### config.mk
export PLATFORM = asap7
export DESIGN_NAME = cmp3_result_tracker
export DESIGN_NICKNAME = d
export VERILOG_FILES = /design/src/rtl/cmp3_result_tracker.sv
export SDC_FILE = /design/constraint.sdc
export NUM_CORES = 1
export LEC_CHECK = 0
export BUFFER_PORTS_ARGS = -buffer_cell BUFx2_ASAP7_75t_R
export CORE_MARGIN = 1
export CORE_UTILIZATION = 48
export CORNER = BC
export DETAILED_ROUTE_END_ITERATION = 10
export MAX_ROUTING_LAYER = M5
export PLACE_DENSITY = 0.75
export SETUP_SLACK_MARGIN = 30.0
export SLEW_MARGIN = 15
export SYNTH_ARGS = -nofsm -noshare
export SYNTH_HDL_FRONTEND = slang
export SYNTH_SLANG_ARGS = --single-unit
export TNS_END_PERCENT = 20
### constraint.sdc
# times in ps, capacitances in fF
create_clock -name clk -period 290 [get_ports clk]
set_input_delay 43.5 -clock clk [delete_from_list [all_inputs] [get_ports clk]]
set_output_delay 43.5 -clock clk [all_outputs]
set_load 0.5 [all_outputs]
### src/rtl/cmp3_result_tracker.sv
// rtl/cmp3_result_tracker.sv - windowed outcome statistics for the 3-bit comparator stage
//
// Collects up to WINDOW accepted comparator results and presents one held
// summary report per window. Optional flag self-check: CMP3_SELF_CHECK_EN.
//
// Ports:
//   clk, rst           clock, synchronous active-high reset
//   enable             level, permits accumulation (low discards a partial window)
//   flush              pulse, reports a non-empty partial window early
//   in_valid/in_ready  sample handshake; in_ready is a registered state decode
//   a, b               operand pair seen by the comparator
//   more, less,
//   no_relation        comparator flags for a/b
//   report_valid/
//   report_ready       report handshake; outputs are frozen while report_valid
//   gt_cnt, lt_cnt,
//   eq_cnt, sample_cnt outcome counts for the window
//   max_diff           largest |a-b| seen in the window
//   mismatch_cnt       flag/operand disagreements (0 unless self-check built in)
module cmp3_result_tracker #(
  parameter int unsigned WINDOW = 8
) (
  input  logic       clk,
  input  logic       rst,
  input  logic       enable,
  input  logic       flush,
  input  logic       in_valid,
  output logic       in_ready,
  input  logic [2:0] a,
  input  logic [2:0] b,
  input  logic       more,
  input  logic       less,
  input  logic       no_relation,
  output logic       report_valid,
  input  logic       report_ready,
  output logic [7:0] gt_cnt,
  output logic [7:0] lt_cnt,
  output logic [7:0] eq_cnt,
  output logic [7:0] sample_cnt,
  output logic [2:0] max_diff,
  output logic [7:0] mismatch_cnt
);

  typedef enum logic [1:0] {IDLE, ACCUM, REPORT} state_t;

  localparam logic [7:0] WIN = 8'(WINDOW);

  state_t     state, next_state;
  logic       clear_acc;
  logic       accept;
  logic       win_done;
  logic       flush_go;
  logic       is_gt, is_lt;
  logic [3:0] diff4;
  logic [2:0] diff3;

  logic [7:0] gt_q, lt_q, eq_q, smp_q;
  logic [2:0] max_q;

  assign in_ready     = (state == ACCUM);
  assign report_valid = (state == REPORT);
  assign accept       = in_valid && in_ready;

  // Contradictory or absent flags (both set, neither set, no_relation) count as EQ.
  assign is_gt = more && !less;
  assign is_lt = less && !more;

  assign diff4 = (a > b) ? ({1'b0, a} - {1'b0, b}) : ({1'b0, b} - {1'b0, a});
  assign diff3 = diff4[2:0];

  assign win_done = accept && ((smp_q + 8'd1) == WIN);
  // A sample arriving with the flush makes an otherwise empty window reportable.
  assign flush_go = flush && ((smp_q != 8'd0) || accept);

  always_comb begin
    next_state = state;
    clear_acc  = 1'b0;
    case (state)
      IDLE: begin
        if (enable) next_state = ACCUM;
      end
      ACCUM: begin
        // Completing or flushing a window wins over enable falling.
        if (win_done || flush_go) begin
          next_state = REPORT;
        end else if (!enable) begin
          next_state = IDLE;
          clear_acc  = 1'b1;
        end
      end
      REPORT: begin
        if (report_ready) begin
          clear_acc  = 1'b1;
          next_state = enable ? ACCUM : IDLE;
        end
      end
      default: begin
        next_state = IDLE;
        clear_acc  = 1'b1;
      end
    endcase
  end

`ifdef CMP3_SELF_CHECK_EN
  logic [7:0] mis_q;
  logic       flag_bad;

  assign flag_bad = (more != (a > b)) || (less != (a < b)) || (no_relation != (a == b));
  assign mismatch_cnt = mis_q;

  always_ff @(posedge clk) begin
    if (rst || clear_acc) begin
      mis_q <= 8'd0;
    end else if (accept && flag_bad && (mis_q != 8'hFF)) begin
      mis_q <= mis_q + 8'd1;
    end
  end
`else
  logic unused_flags;

  assign unused_flags = no_relation;
  assign mismatch_cnt = 8'd0;
`endif

  always_ff @(posedge clk) begin
    if (rst) begin
      state <= IDLE;
      gt_q  <= 8'd0;
      lt_q  <= 8'd0;
      eq_q  <= 8'd0;
      smp_q <= 8'd0;
      max_q <= 3'd0;
    end else begin
      state <= next_state;
      if (clear_acc) begin
        // Also drops a sample accepted in the same cycle enable falls.
        gt_q  <= 8'd0;
        lt_q  <= 8'd0;
        eq_q  <= 8'd0;
        smp_q <= 8'd0;
        max_q <= 3'd0;
      end else if (accept) begin
        smp_q <= smp_q + 8'd1;
        if (is_gt)      gt_q <= gt_q + 8'd1;
        else if (is_lt) lt_q <= lt_q + 8'd1;
        else            eq_q <= eq_q + 8'd1;
        if (diff3 > max_q) max_q <= diff3;
      end
    end
  end

  assign gt_cnt     = gt_q;
  assign lt_cnt     = lt_q;
  assign eq_cnt     = eq_q;
  assign sample_cnt = smp_q;
  assign max_diff   = max_q;

endmodule
## After elaboration in Yosys (flattened, before gate mapping)

Index checks and enable logic that the tools add are counted.

- Flip-flop bits (word level): 37
- Latch bits: 0
- Bits in writable memories: 0
- Bits in read-only memories: 0
- Output and inout bits: 45
- Memories kept: 0

- $add $sub $neg: 6
- Multipliers: 0
- Div/mod/pow operators: 0
- $lt $le $gt $ge: 2
- Eq/ne operators: 6
- Shift-type cells: 0
- Multiplexer cells: 11
- Bitwise logic cells: 2
- Reductions and logical operators: 17

Operator list:

| cell | count |
|---|---|
| $add A8 B1 Y8 const B | 4 |
| $reduce_and A3 Y1 | 3 |
| $eq A8 B4 Y1 const B | 1 |
| $mux W2 | 4 |
| $reduce_bool A8 Y1 | 1 |
| $gt A3 B3 Y1 | 2 |
| $pmux W2 S3 | 1 |
| $sub A3 B3 Y3 | 2 |
| $logic_and A1 B1 Y1 | 5 |
| $mux W1 | 4 |
| $reduce_and A2 Y1 | 2 |
| $mux W3 | 1 |
| $ne A3 B2 Y1 const B | 1 |
| $pmux W1 S3 | 1 |
| $eq A2 B1 Y1 const B | 1 |
| $eq A2 B2 Y1 const B | 1 |
| $logic_not A1 Y1 | 2 |
| $logic_not A2 Y1 | 1 |
| $logic_or A1 B1 Y1 | 2 |
| $ne A2 B1 Y1 const B | 1 |
| $ne A2 B2 Y1 const B | 1 |
| $not A1 Y1 | 2 |
| $reduce_or A2 Y1 | 1 |

## Depth between registers and ports, before layout

Gate-level depths: netlist (run 1).

- Word-level depth: 8
- Gate-level depth with buffers: 9
- Mapped depth without buffers: 9

## Least setup slack after synthesis (run 1)

No wires, ideal clock.

- Path kind: input -> register
- Start point: input port less
- End point: register eq_q[7] (netlist: eq_cnt[7])
- Arrival: 208.8 ps
- Required time: 275.1 ps
- Path slack: 66.3 ps
- Cell stages on the path: 6
- Path buffers: 0
- Cell sequence: XOR2x2 > OR5x1 > OR5x1 > OR3x1 > XNOR2x2 > AND2x4

- Longest elaborated chain between the ends: 4

Ends and longest elaborated chain:

| element | RTL line | source |
|---|---|---|
| start: declaration | 32 | `input logic less,` |
| $logic_not A1 Y1 | 65 | `assign is_gt = more && !less;` |
| $logic_and A1 B1 Y1 | 65 |  |
| $not A1 Y1 (no source line) | -- |  |
| $reduce_and A3 Y1 (no source line) * | -- |  |
| end signal: assignment | 146 | `else eq_q <= eq_q + 8'd1;` |
| end: declaration | 57 | `logic [7:0] gt_q, lt_q, eq_q, smp_q;` |

Every way passes the cells marked *; elsewhere a longest branch is shown, timed or not.
A chain may end at the register's enable or synchronous reset.

## Final worst setup path (run 1)

- Start point: register state[1]
- End point: register lt_q[3] (netlist: lt_cnt[3])

- Longest elaborated chain between the ends: 8

Ends and longest elaborated chain:

| element | RTL line | source |
|---|---|---|
| start: declaration | 48 | `state_t state, next_state;` |
| start signal: assignment | 134 | `state <= next_state;` |
| $eq A2 B1 Y1 | 60, 78 |  |
| $logic_and A1 B1 Y1 | 62 | `assign accept = in_valid && in_ready;` |
| $logic_or A1 B1 Y1 | 73 | `assign flush_go = flush && ((smp_q != 8'd0) \|\| accept);` |
| $logic_and A1 B1 Y1 | 73 |  |
| $logic_or A1 B1 Y1 | 84 | `if (win_done \|\| flush_go) begin` |
| $mux W1 | 84 |  |
| $pmux W1 S3 | 78 | `case (state)` |
| $reduce_or A2 Y1 (no source line) | -- |  |
| end signal: assignment | 145 | `else if (is_lt) lt_q <= lt_q + 8'd1;` |
| end: declaration | 57 |  |

Parallel ways exist; a longest one is shown, timed or not.

==> results of run 1 <==
==> layout make-up <==
cell class                 count  area (sq um)  share of cell area [%]
timing repair buffer          51         3.732                   10.92
inverter                      52         2.289                   6.698
multi-input combinational    135         14.55                   42.58
tap                           56         1.633                   4.778
tie                            8        0.3499                   1.024
sequential                    37         10.79                   31.57
clock buffer                   8        0.8311                   2.432
==> worst paths after layout <==
check        startpoint        end  slack (ps)  depth (start not counted)
min reg2reg   gt_cnt[6]  gt_cnt[6]          48                          2
max reg2reg    state[1]  lt_cnt[3]          35                          7
min                 rst   state[1]          14                          2
max            state[1]  lt_cnt[3]          35                          7
==> per-layer routing <==
metal  wire, um  up-vias  GRT usage (%)
M4           25       38          1.771
M7            0        -              -
M3          222      107          12.14
M5           32        0          3.430
M6            0        0              -
M1            -      856              -
M2          183     1043          13.01
==> through the flow <==
step / setup WS [ps] / power [uW]
global route: 33.30 / 379.9
finish: 34.92 / 370.0
floorplan: 66.27 / 242.3
detailed placement: 39.23 / 251.2
global placement: 39.55 / 251.0
CTS: 43.40 / 371.8
==> power breakdown <==
part | internal [uW] | leakage [uW] | switching [uW]
combinational | 23.2 | 0.0151 | 23.0
sequential | 195 | 0.00610 | 2.29
clock | 63.0 | 0.000620 | 63.9
total | 281 | 0.0218 | 89.2
==> cell usage in the layout, fill, tap and decap left out <==
cell,synthesis,layout
OA21x2,4,4
BUFx2,8,55
AO21x1,4,4
BUFx3,4,1
XOR2x2,2,2
AND4x1,2,2
NOR3x1,1,1
OR4x1,6,6
BUFx12,0,1
AND2x2,19,19
INVx1,51,51
FAx1,2,2
AND2x4,1,1
DFFHQNx1,37,37
OA31x2,1,1
NOR2x1,2,2
INVx2,1,1
BUFx4f,0,2
OAI21x1,8,8
OA211x2,5,5
TIELOx1,1,8
OR5x1,4,4
OA22x2,1,1
OA222x2,1,1
AND3x1,23,23
XNOR2x2,12,12
AO32x1,1,1
AO211x2,1,1
NAND2x1,12,12
AOI211x1,1,1
OR3x1,14,14
AND5x1,2,2
OR2x2,5,5
AO222x2,1,1
==> cell usage after synthesis <==
master	count	share of area, %
AND2x2	19	5.8
AND2x4	1	0.51
AND3x1	23	7.0
AND4x1	2	0.71
AND5x1	2	0.82
AO211x2	1	0.82
AO21x1	4	1.2
AO222x2	1	0.61
AO32x1	1	0.41
AOI211x1	1	0.61
BUFx2	8	2.0
BUFx3	4	1.2
DFFHQNx1	37	38
FAx1	2	1.4
INVx1	51	7.8
INVx2	1	0.20
NAND2x1	12	3.7
NOR2x1	2	0.61
NOR3x1	1	0.56
OA211x2	5	2.0
OA21x2	4	1.4
OA222x2	1	0.61
OA22x2	1	0.51
OA31x2	1	0.76
OAI21x1	8	3.3
OR2x2	5	1.5
OR3x1	14	4.3
OR4x1	6	2.1
OR5x1	4	1.6
TIELOx1	1	0.15
XNOR2x2	12	6.7
XOR2x2	2	1.1
==> kinds of logic (layout without fill, tap and decap cells) <==
| logic type | count (synthesis) | in the layout | share of synthesized area (%) |
|---|---|---|---|
| xor+xnor | 14 | 14 | 7.849 |
| fa+ha+maj | 2 | 2 | 1.427 |
| buf+inv | 64 | 111 | 11.26 |
| other cells | 1 | 8 | 0.1529 |
| compound gates | 28 | 28 | 12.28 |
| flops | 37 | 37 | 37.72 |
| simple gates | 91 | 91 | 29.31 |
==> flip-flops by register name, summed over array words and instances (netlist names) <==
| signal | count |
|---|---|
| eq_cnt | 8 |
| gt_cnt | 8 |
| lt_cnt | 8 |
| max_diff | 3 |
| sample_cnt | 8 |
| state | 2 |
==> impl_metrics.csv, run 1 <==
group,metric,value,unit
place,dp_cells,339,
finish,area_delta_synth_final,19.47,%
finish,final_cells,347,
finish,final_area,34.18,sq um
logic_synthesis,synth_seq_area_share,37.72,%
grt,grt_pass1_wl,787,um
timing,rsz0062_at_grt,"no",
clock_tree,cts-resized-gates,0,
detailed_routing,ant_nets,0,
grt,grt-ovfl-total,0,
finish,num_antenna_cells,0,
setup_path,critPathSlowestCell,"DFFHQNx1",
setup_path,arrival,285,ps
pwr,powerDensity,10830,mW/mm^2
grt,grt_max_degree,34,
logic_synthesis,postSynthRegisterBits,37,
floorplanning,die_w,9.719,um
clock_tree,cts_tree,"done",
clock_tree,htreeDepth,2,
setup_path,worst-path-max-fanout,33,
timing,holdWs,14.02,ps
clock_tree,hold_buffers,0,
timing,clock_skew,2.504,ps
clock_tree,cts_buffer_depth,2,
logic_synthesis,syn_area,28.61,sq um
grt,first_global_vias,1983,
logic_synthesis,synthCells,237,
logic_synthesis,postSynthAreaPerCell,0.1207,sq um
pwr,ir_drop,0.002537,V
clock_tree,root_buffer,"BUFx2",
finish,fill_cells,350,
setup_path,crit_family,"simple AND/OR/NAND/NOR gates",
setup_path,path_cells,"INVx2, OR3x1, AND5x1, OA22x2, AOI211x1, BUFx3, AND3x1",
setup_path,critPathLaunchType,"flip-flop",
finish,drive_gt1_share,38.83,%
detailed_routing,viasPerCell,5.890,
setup_path,worstSetupPathType,"flip-flop to flip-flop",
timing,setup_viol,0,
timing,tns,0,ps
status,status,"complete, no violations",
place,place_area,33.34,sq um
floorplanning,pin_count,60,
detailed_routing,wl_per_cell,1.340,um
logic_synthesis,yosysUniqueCellTypes,32,
floorplanning,dieHeight,9.719,um
clock_tree,cts_setup_buffers,0,
timing,min_period,255.1,ps
setup_path,required,320,ps
detailed_routing,via_count,2044,
clock_tree,worstSkewPairLatency,38,ps
floorplanning,dieArea,94.46,sq um
place,routabilityCongestion,0.5523,
timing,max_freq,3920,MHz
floorplanning,start_util,49.35,%
floorplanning,rows,28,
flow_run,cap_violations,0,
clock_tree,clock-sinks,37,
pwr,p_leak,0.02185,uW
worst_hold_path,hold_class,"input pin to flip-flop",
clock_tree,clk_pin_slew_worst_paths,24,ps
timing,finalCritPeriodShare,87.96,%
clock_tree,numCtsBuffers,5,
timing,maxSlewHeadroom,76.95,%
floorplanning,core_area,57.97,sq um
grt,grt_util_all_layers,8.077,%
detailed_routing,drc,0,
timing,hold_violations,0,
logic_synthesis,yosysWarnings,1,
place,hpwl,374.4,um
finish,final_core_util,58.95,%
detailed_routing,dr.first_iter.drc_count,30,
finish,nets,307,
setup_path,path_buf_inv,2,
detailed_routing,drt-total-wl,465,um
timing,worst_slew_pin_slew,73.77,ps
place,port_buffers,50,
timing,slew_viol_final,0,
detailed_routing,dr.pass1.iters,2,
setup_path,max_stage_delay,53,ps
setup_path,end_kind,"flip-flop",
No activity file was read; power rests on OpenSTA's default activity.
==> inputs of run 2 (changes only) <==
--- a/config.mk
+++ b/config.mk
@@ -6,9 +6,11 @@
 export NUM_CORES = 1
 export LEC_CHECK = 0
 export BUFFER_PORTS_ARGS = -buffer_cell BUFx2_ASAP7_75t_R
+export CORE_ASPECT_RATIO = 1.4
 export CORE_MARGIN = 1
 export CORE_UTILIZATION = 48
 export CORNER = BC
+export CTS_BUF_LIST = BUFx8_ASAP7_75t_R
 export DETAILED_ROUTE_END_ITERATION = 10
 export MAX_ROUTING_LAYER = M5
 export PLACE_DENSITY = 0.75
==> impl_metrics.csv, run 2 (same netlist as run 1, synthesis figures left out) <==
group,metric,value,unit
status,status,"complete, no violations",
clock_tree,hold_buffers,0,
clock_tree,root_buffer,"BUFx8",
finish,area_delta_synth_final,21.20,%
clock_tree,cts_buffer_depth,2,
clock_tree,clk_pin_slew_worst_paths,11,ps
detailed_routing,via_count,2008,
finish,drive_gt1_share,38.49,%
floorplanning,dieHeight,11.13,um
clock_tree,worstSkewPairLatency,36,ps
clock_tree,cts_setup_buffers,0,
finish,multi_input_area,14.55,sq um
setup_path,worstSetupPathType,"flip-flop to flip-flop",
pwr,ir_drop,0.003544,V
clock_tree,htreeDepth,2,
grt,grt_util_all_layers,8.599,%
setup_path,arrival,272,ps
timing,hold_violations,0,
floorplanning,die_w,8.524,um
setup_path,path_buf_inv,2,
finish,final_area,34.67,sq um
timing,max_freq,4204,MHz
finish,fill_cells,338,
floorplanning,start_util,49.55,%
pwr,powerDensity,11320,mW/mm^2
clock_tree,clock-sinks,37,
finish,num_antenna_cells,0,
setup_path,crit_family,"compound AO/OA/AOI/OAI gates",
timing,clock_skew,1.371,ps
detailed_routing,ant_nets,0,
timing,worst_slew_pin_slew,66.48,ps
grt,grt_pass1_wl,800,um
clock_tree,cts_tree,"done",
setup_path,path_cells,"INVx2, OR3x1, AND5x1, OA22x2, AOI211x1, BUFx3, OA211x2",
finish,mostFrequentLayoutCells,"INVx1 (52), BUFx2 (50), DFFHQNx1 (37), AND3x1 (23), AND2x2 (19)",
flow_run,cap_violations,0,
detailed_routing,wl_per_cell,1.333,um
finish,seq_area,10.79,sq um
detailed_routing,drc,0,
setup_path,critPathSlowestCell,"DFFHQNx1",
detailed_routing,dr.first_iter.drc_count,34,
place,port_buffers,50,
setup_path,worst-path-max-fanout,35,
place,hpwl,380.6,um
place,place_area,33.64,sq um
place,routabilityCongestion,0.5779,
detailed_routing,viasPerCell,5.625,
detailed_routing,dr.pass1.iters,2,
floorplanning,core_area,57.74,sq um
timing,tns,0,ps
clock_tree,cts-resized-gates,0,
clock_tree,numCtsBuffers,5,
floorplanning,rows,33,
grt,grt_max_degree,36,
floorplanning,pin_count,60,
setup_path,max_stage_delay,49,ps
setup_path,required,325,ps
finish,nets,307,
timing,slew_viol_final,0,
setup_path,end_kind,"flip-flop",
setup_path,critPathLaunchType,"flip-flop",
finish,layout_commonest_cell,"INVx1",
grt,grt-ovfl-total,0,
detailed_routing,drt-total-wl,476,um
floorplanning,dieArea,94.91,sq um
timing,setup_viol,0,
timing,finalCritPeriodShare,82.02,%
grt,first_global_vias,2040,
worst_hold_path,hold_class,"input pin to flip-flop",
pwr,finalPower,392.4,uW
timing,rsz0062_at_grt,"no",
timing,maxSlewHeadroom,79.22,%
timing,min_period,237.9,ps
pwr,p_leak,0.02207,uW
[run 2: changes by cell type in the layout (fill, tap and decap cells not counted)]
cell,before,now
INVx2,1,3
BUFx12,1,0
BUFx8,0,5
BUFx4f,2,0
INVx1,51,52
BUFx2,55,50
[run 2: per-layer routing]
metal | vias to the layer above | wire [um] | global-route usage (%)
M1 | 856 | - | -
M6 | 0 | 0 | -
M2 | 1032 | 173 | 12.31
M7 | - | 0 | -
M4 | 36 | 36 | 3.004
M3 | 84 | 233 | 13.21
M5 | 0 | 32 | 3.815
[run 2: final cells by class]
cell class	count	share of cell area (%)
timing repair buffer	51	10.77
tap	66	5.551
tie	8	1.009
clock buffer	5	2.523
sequential	37	31.12
multi-input combinational	135	41.97
clock inverter	3	0.4626
inverter	52	6.602
[run 2: final timing paths]
kind             start           to  slack [ps]  cells past startpoint
max           state[1]  max_diff[0]          52                      7
min                rst     state[1]          19                      2
max reg2reg   state[1]  max_diff[0]          52                      7
min reg2reg  gt_cnt[6]    gt_cnt[6]          48                      2
[run 2: power by group]
| part | switching, uW | total [uW] | internal, uW | leakage [uW] |
|---|---|---|---|---|
| registers | 2.29 | 199 | 197 | 0.00610 |
| clock network | 66.1 | 147 | 81.0 | 0.000843 |
| logic | 23.1 | 46.3 | 23.2 | 0.0151 |
| total | 91.5 | 392 | 301 | 0.0221 |
[run 2: per-stage QoR]
| stage | hold slack (ps) | worst slack [ps] | util, % | cells |
|---|---|---|---|---|
| after floorplan | 39.82 | 66.27 | - | 244 |
| after global placement | 47.47 | 38.38 | 58.26 | 349 |
| after detailed placement | 47.94 | 38.79 | 58.26 | 349 |
| after CTS | 18.03 | 50.95 | 60.05 | 357 |
| after global routing | 18.30 | 44.77 | 60.05 | 357 |
| final | 18.72 | 52.13 | 60.05 | 357 |
==> inputs of run 3 (changes only) <==
==> constraint.sdc (replaced) <==
# times in ps, capacitances in fF
create_clock -name clk -period 230 [get_ports clk]
set_input_delay 34.5 -clock clk [delete_from_list [all_inputs] [get_ports clk]]
set_output_delay 34.5 -clock clk [all_outputs]
set_load 0.5 [all_outputs]
==> impl_metrics.csv, run 3 (same netlist as run 1, synthesis figures left out) <==
group,metric,value,unit
timing,slew_viol_final,0,
grt,grt_pass1_wl,817,um
finish,mostFrequentLayoutCells,"INVx1 (52), BUFx2 (50), DFFHQNx1 (37), AND3x1 (23), AND2x2 (19)",
timing,rsz0062_at_grt,"yes",
timing,finalCritPeriodShare,86.74,%
clock_tree,worstSkewPairLatency,36,ps
setup_path,end_kind,"flip-flop",
floorplanning,start_util,49.55,%
setup_path,path_buf_inv,3,
detailed_routing,dr.first_iter.drc_count,32,
floorplanning,dieArea,94.91,sq um
setup_path,timing.rr.end,"gt_cnt[6]",
finish,layout_commonest_cell,"INVx1",
clock_tree,cts_tree,"done",
place,port_buffers,50,
floorplanning,core_area,57.74,sq um
setup_path,critPathSlowestCell,"DFFHQNx1",
worst_hold_path,min_to,"state[1]",
finish,final_core_util,64.12,%
grt,grt_util_all_layers,8.739,%
timing,maxSlewHeadroom,87.06,%
clock_tree,cts_buffer_depth,2,
detailed_routing,via_count,2120,
clock_tree,root_buffer,"BUFx8",
setup_path,max_stage_delay,41,ps
finish,drive_gt1_share,42.95,%
finish,fill_cells,351,
detailed_routing,drc,0,
worst_hold_path,whs_path_depth,2,
finish,nets,329,
pwr,powerDensity,14020,mW/mm^2
floorplanning,pin_count,60,
timing,clock_skew,2.051,ps
clock_tree,numCtsBuffers,5,
floorplanning,rows,33,
setup_path,arrival,227,ps
setup_path,reg2reg_depth,8,
worst_hold_path,min_from,"rst",
finish,num_antenna_cells,0,
floorplanning,die_w,8.524,um
setup_path,critPathLaunchType,"flip-flop",
status,status,"complete, no violations",
clock_tree,clock-sinks,37,
detailed_routing,drt-total-wl,494,um
setup_path,required,258,ps
setup_path,worst-path-max-fanout,13,
grt,grt-ovfl-total,0,
detailed_routing,dr.pass1.iters,2,
worst_hold_path,hold_class,"input pin to flip-flop",
detailed_routing,wl_per_cell,1.307,um
setup_path,r2r_setup_slack,30,ps
timing,worst_slew_pin_slew,41.42,ps
detailed_routing,ant_nets,0,
finish,area_delta_synth_final,29.41,%
setup_path,worstSetupPathType,"flip-flop to flip-flop",
place,hpwl,392.9,um
detailed_routing,viasPerCell,5.608,
grt,first_global_vias,2124,
clock_tree,hold_buffers,0,
flow_run,cap_violations,0,
timing,max_freq,5012,MHz
timing,tns,0,ps
pwr,ir_drop,0.004202,V
setup_path,crit_family,"simple AND/OR/NAND/NOR gates",
setup_path,path_cells,"INVx2, OR3x2, AND5x1, OA22x2, AOI211x1, BUFx6f, BUFx12f, AND3x1",
pwr,p_leak,0.02517,uW
timing,hold_violations,0,
clock_tree,htreeDepth,2,
floorplanning,dieHeight,11.13,um
timing,min_period,199.5,ps
place,routabilityCongestion,0.5548,
clock_tree,clk_pin_slew_worst_paths,11,ps
timing,setup_viol,0,
grt,grt_max_degree,14,
setup_path,timing.rr.start,"state[1]",
## run 3: changes by cell type in the layout (fill, tap and decap cells not counted), sizes merged
cell	before	now
BUF	56	79
INV	55	53
## run 3: how the worst max path moves through the flow
stage,endpoint,slack (ps),cells after the start,from
floorplan,gt_cnt[7],9,7,state[1]
global placement,lt_cnt[6],4,8,in_valid
detailed placement,max_diff[0],3,9,b[1]
CTS,lt_cnt[6],26,8,state[1]
global route,gt_cnt[0],25,8,state[1]
finish,gt_cnt[6],30,8,state[1]
## run 3: timing repair
| item | 4_1_cts | 5_1_grt |
|---|---|---|
| setup buffers | 5 | 3 |
| cloned | 2 | 0 |
| gates resized for setup | 2 | 6 |
| pin swaps | 1 | 3 |
| setup endpoints to repair | 35 | 35 |
## run 3: through the flow
step	worst slack [ps]	instances	hold WS [ps]	power [uW]	instance area (sq um)
after floorplan	9.221	244	30.82	305.5	28.91
after global placement	4.463	361	45.90	320.1	34.74
after detailed placement	3.104	361	46.45	320.5	34.74
after CTS	25.71	375	9.471	518.7	36.51
after global routing	24.62	378	10.33	531.4	37.02
final	30.49	378	10.14	519.1	37.02
## run 3: area by class of cell
cell class,instances,area (sq um),area share (%)
Clock buffer,6,1.050,2.836
Clock inverter,1,0.04374,0.1182
Inverter,52,2.289,6.184
Multi-Input combinational cell,135,14.57,39.35
Sequential cell,37,10.79,29.15
Tap cell,66,1.925,5.199
Tie cell,8,0.3499,0.9453
Timing Repair Buffer,73,6.007,16.23
## run 3: metal layers
layer  global-route usage, %  part of all wire [%]  vias to the layer above  routed length, um
M7                         -                     0                        -                  0
M6                         -                     0                        0                  0
M5                     3.007                   5.1                        0                 25
M4                     2.094                   6.9                       33                 34
M3                     14.47                    51                      101                251
M2                     12.88                    37                     1086                182
M1                         -                     -                      900                  -
## run 3: power breakdown
group / switching [uW] / internal [uW] / total (uW)
combinational: 32.2 / 37.9 / 70.2
sequential: 2.30 / 248 / 250
clock: 79.9 / 119 / 199
total: 114 / 405 / 519
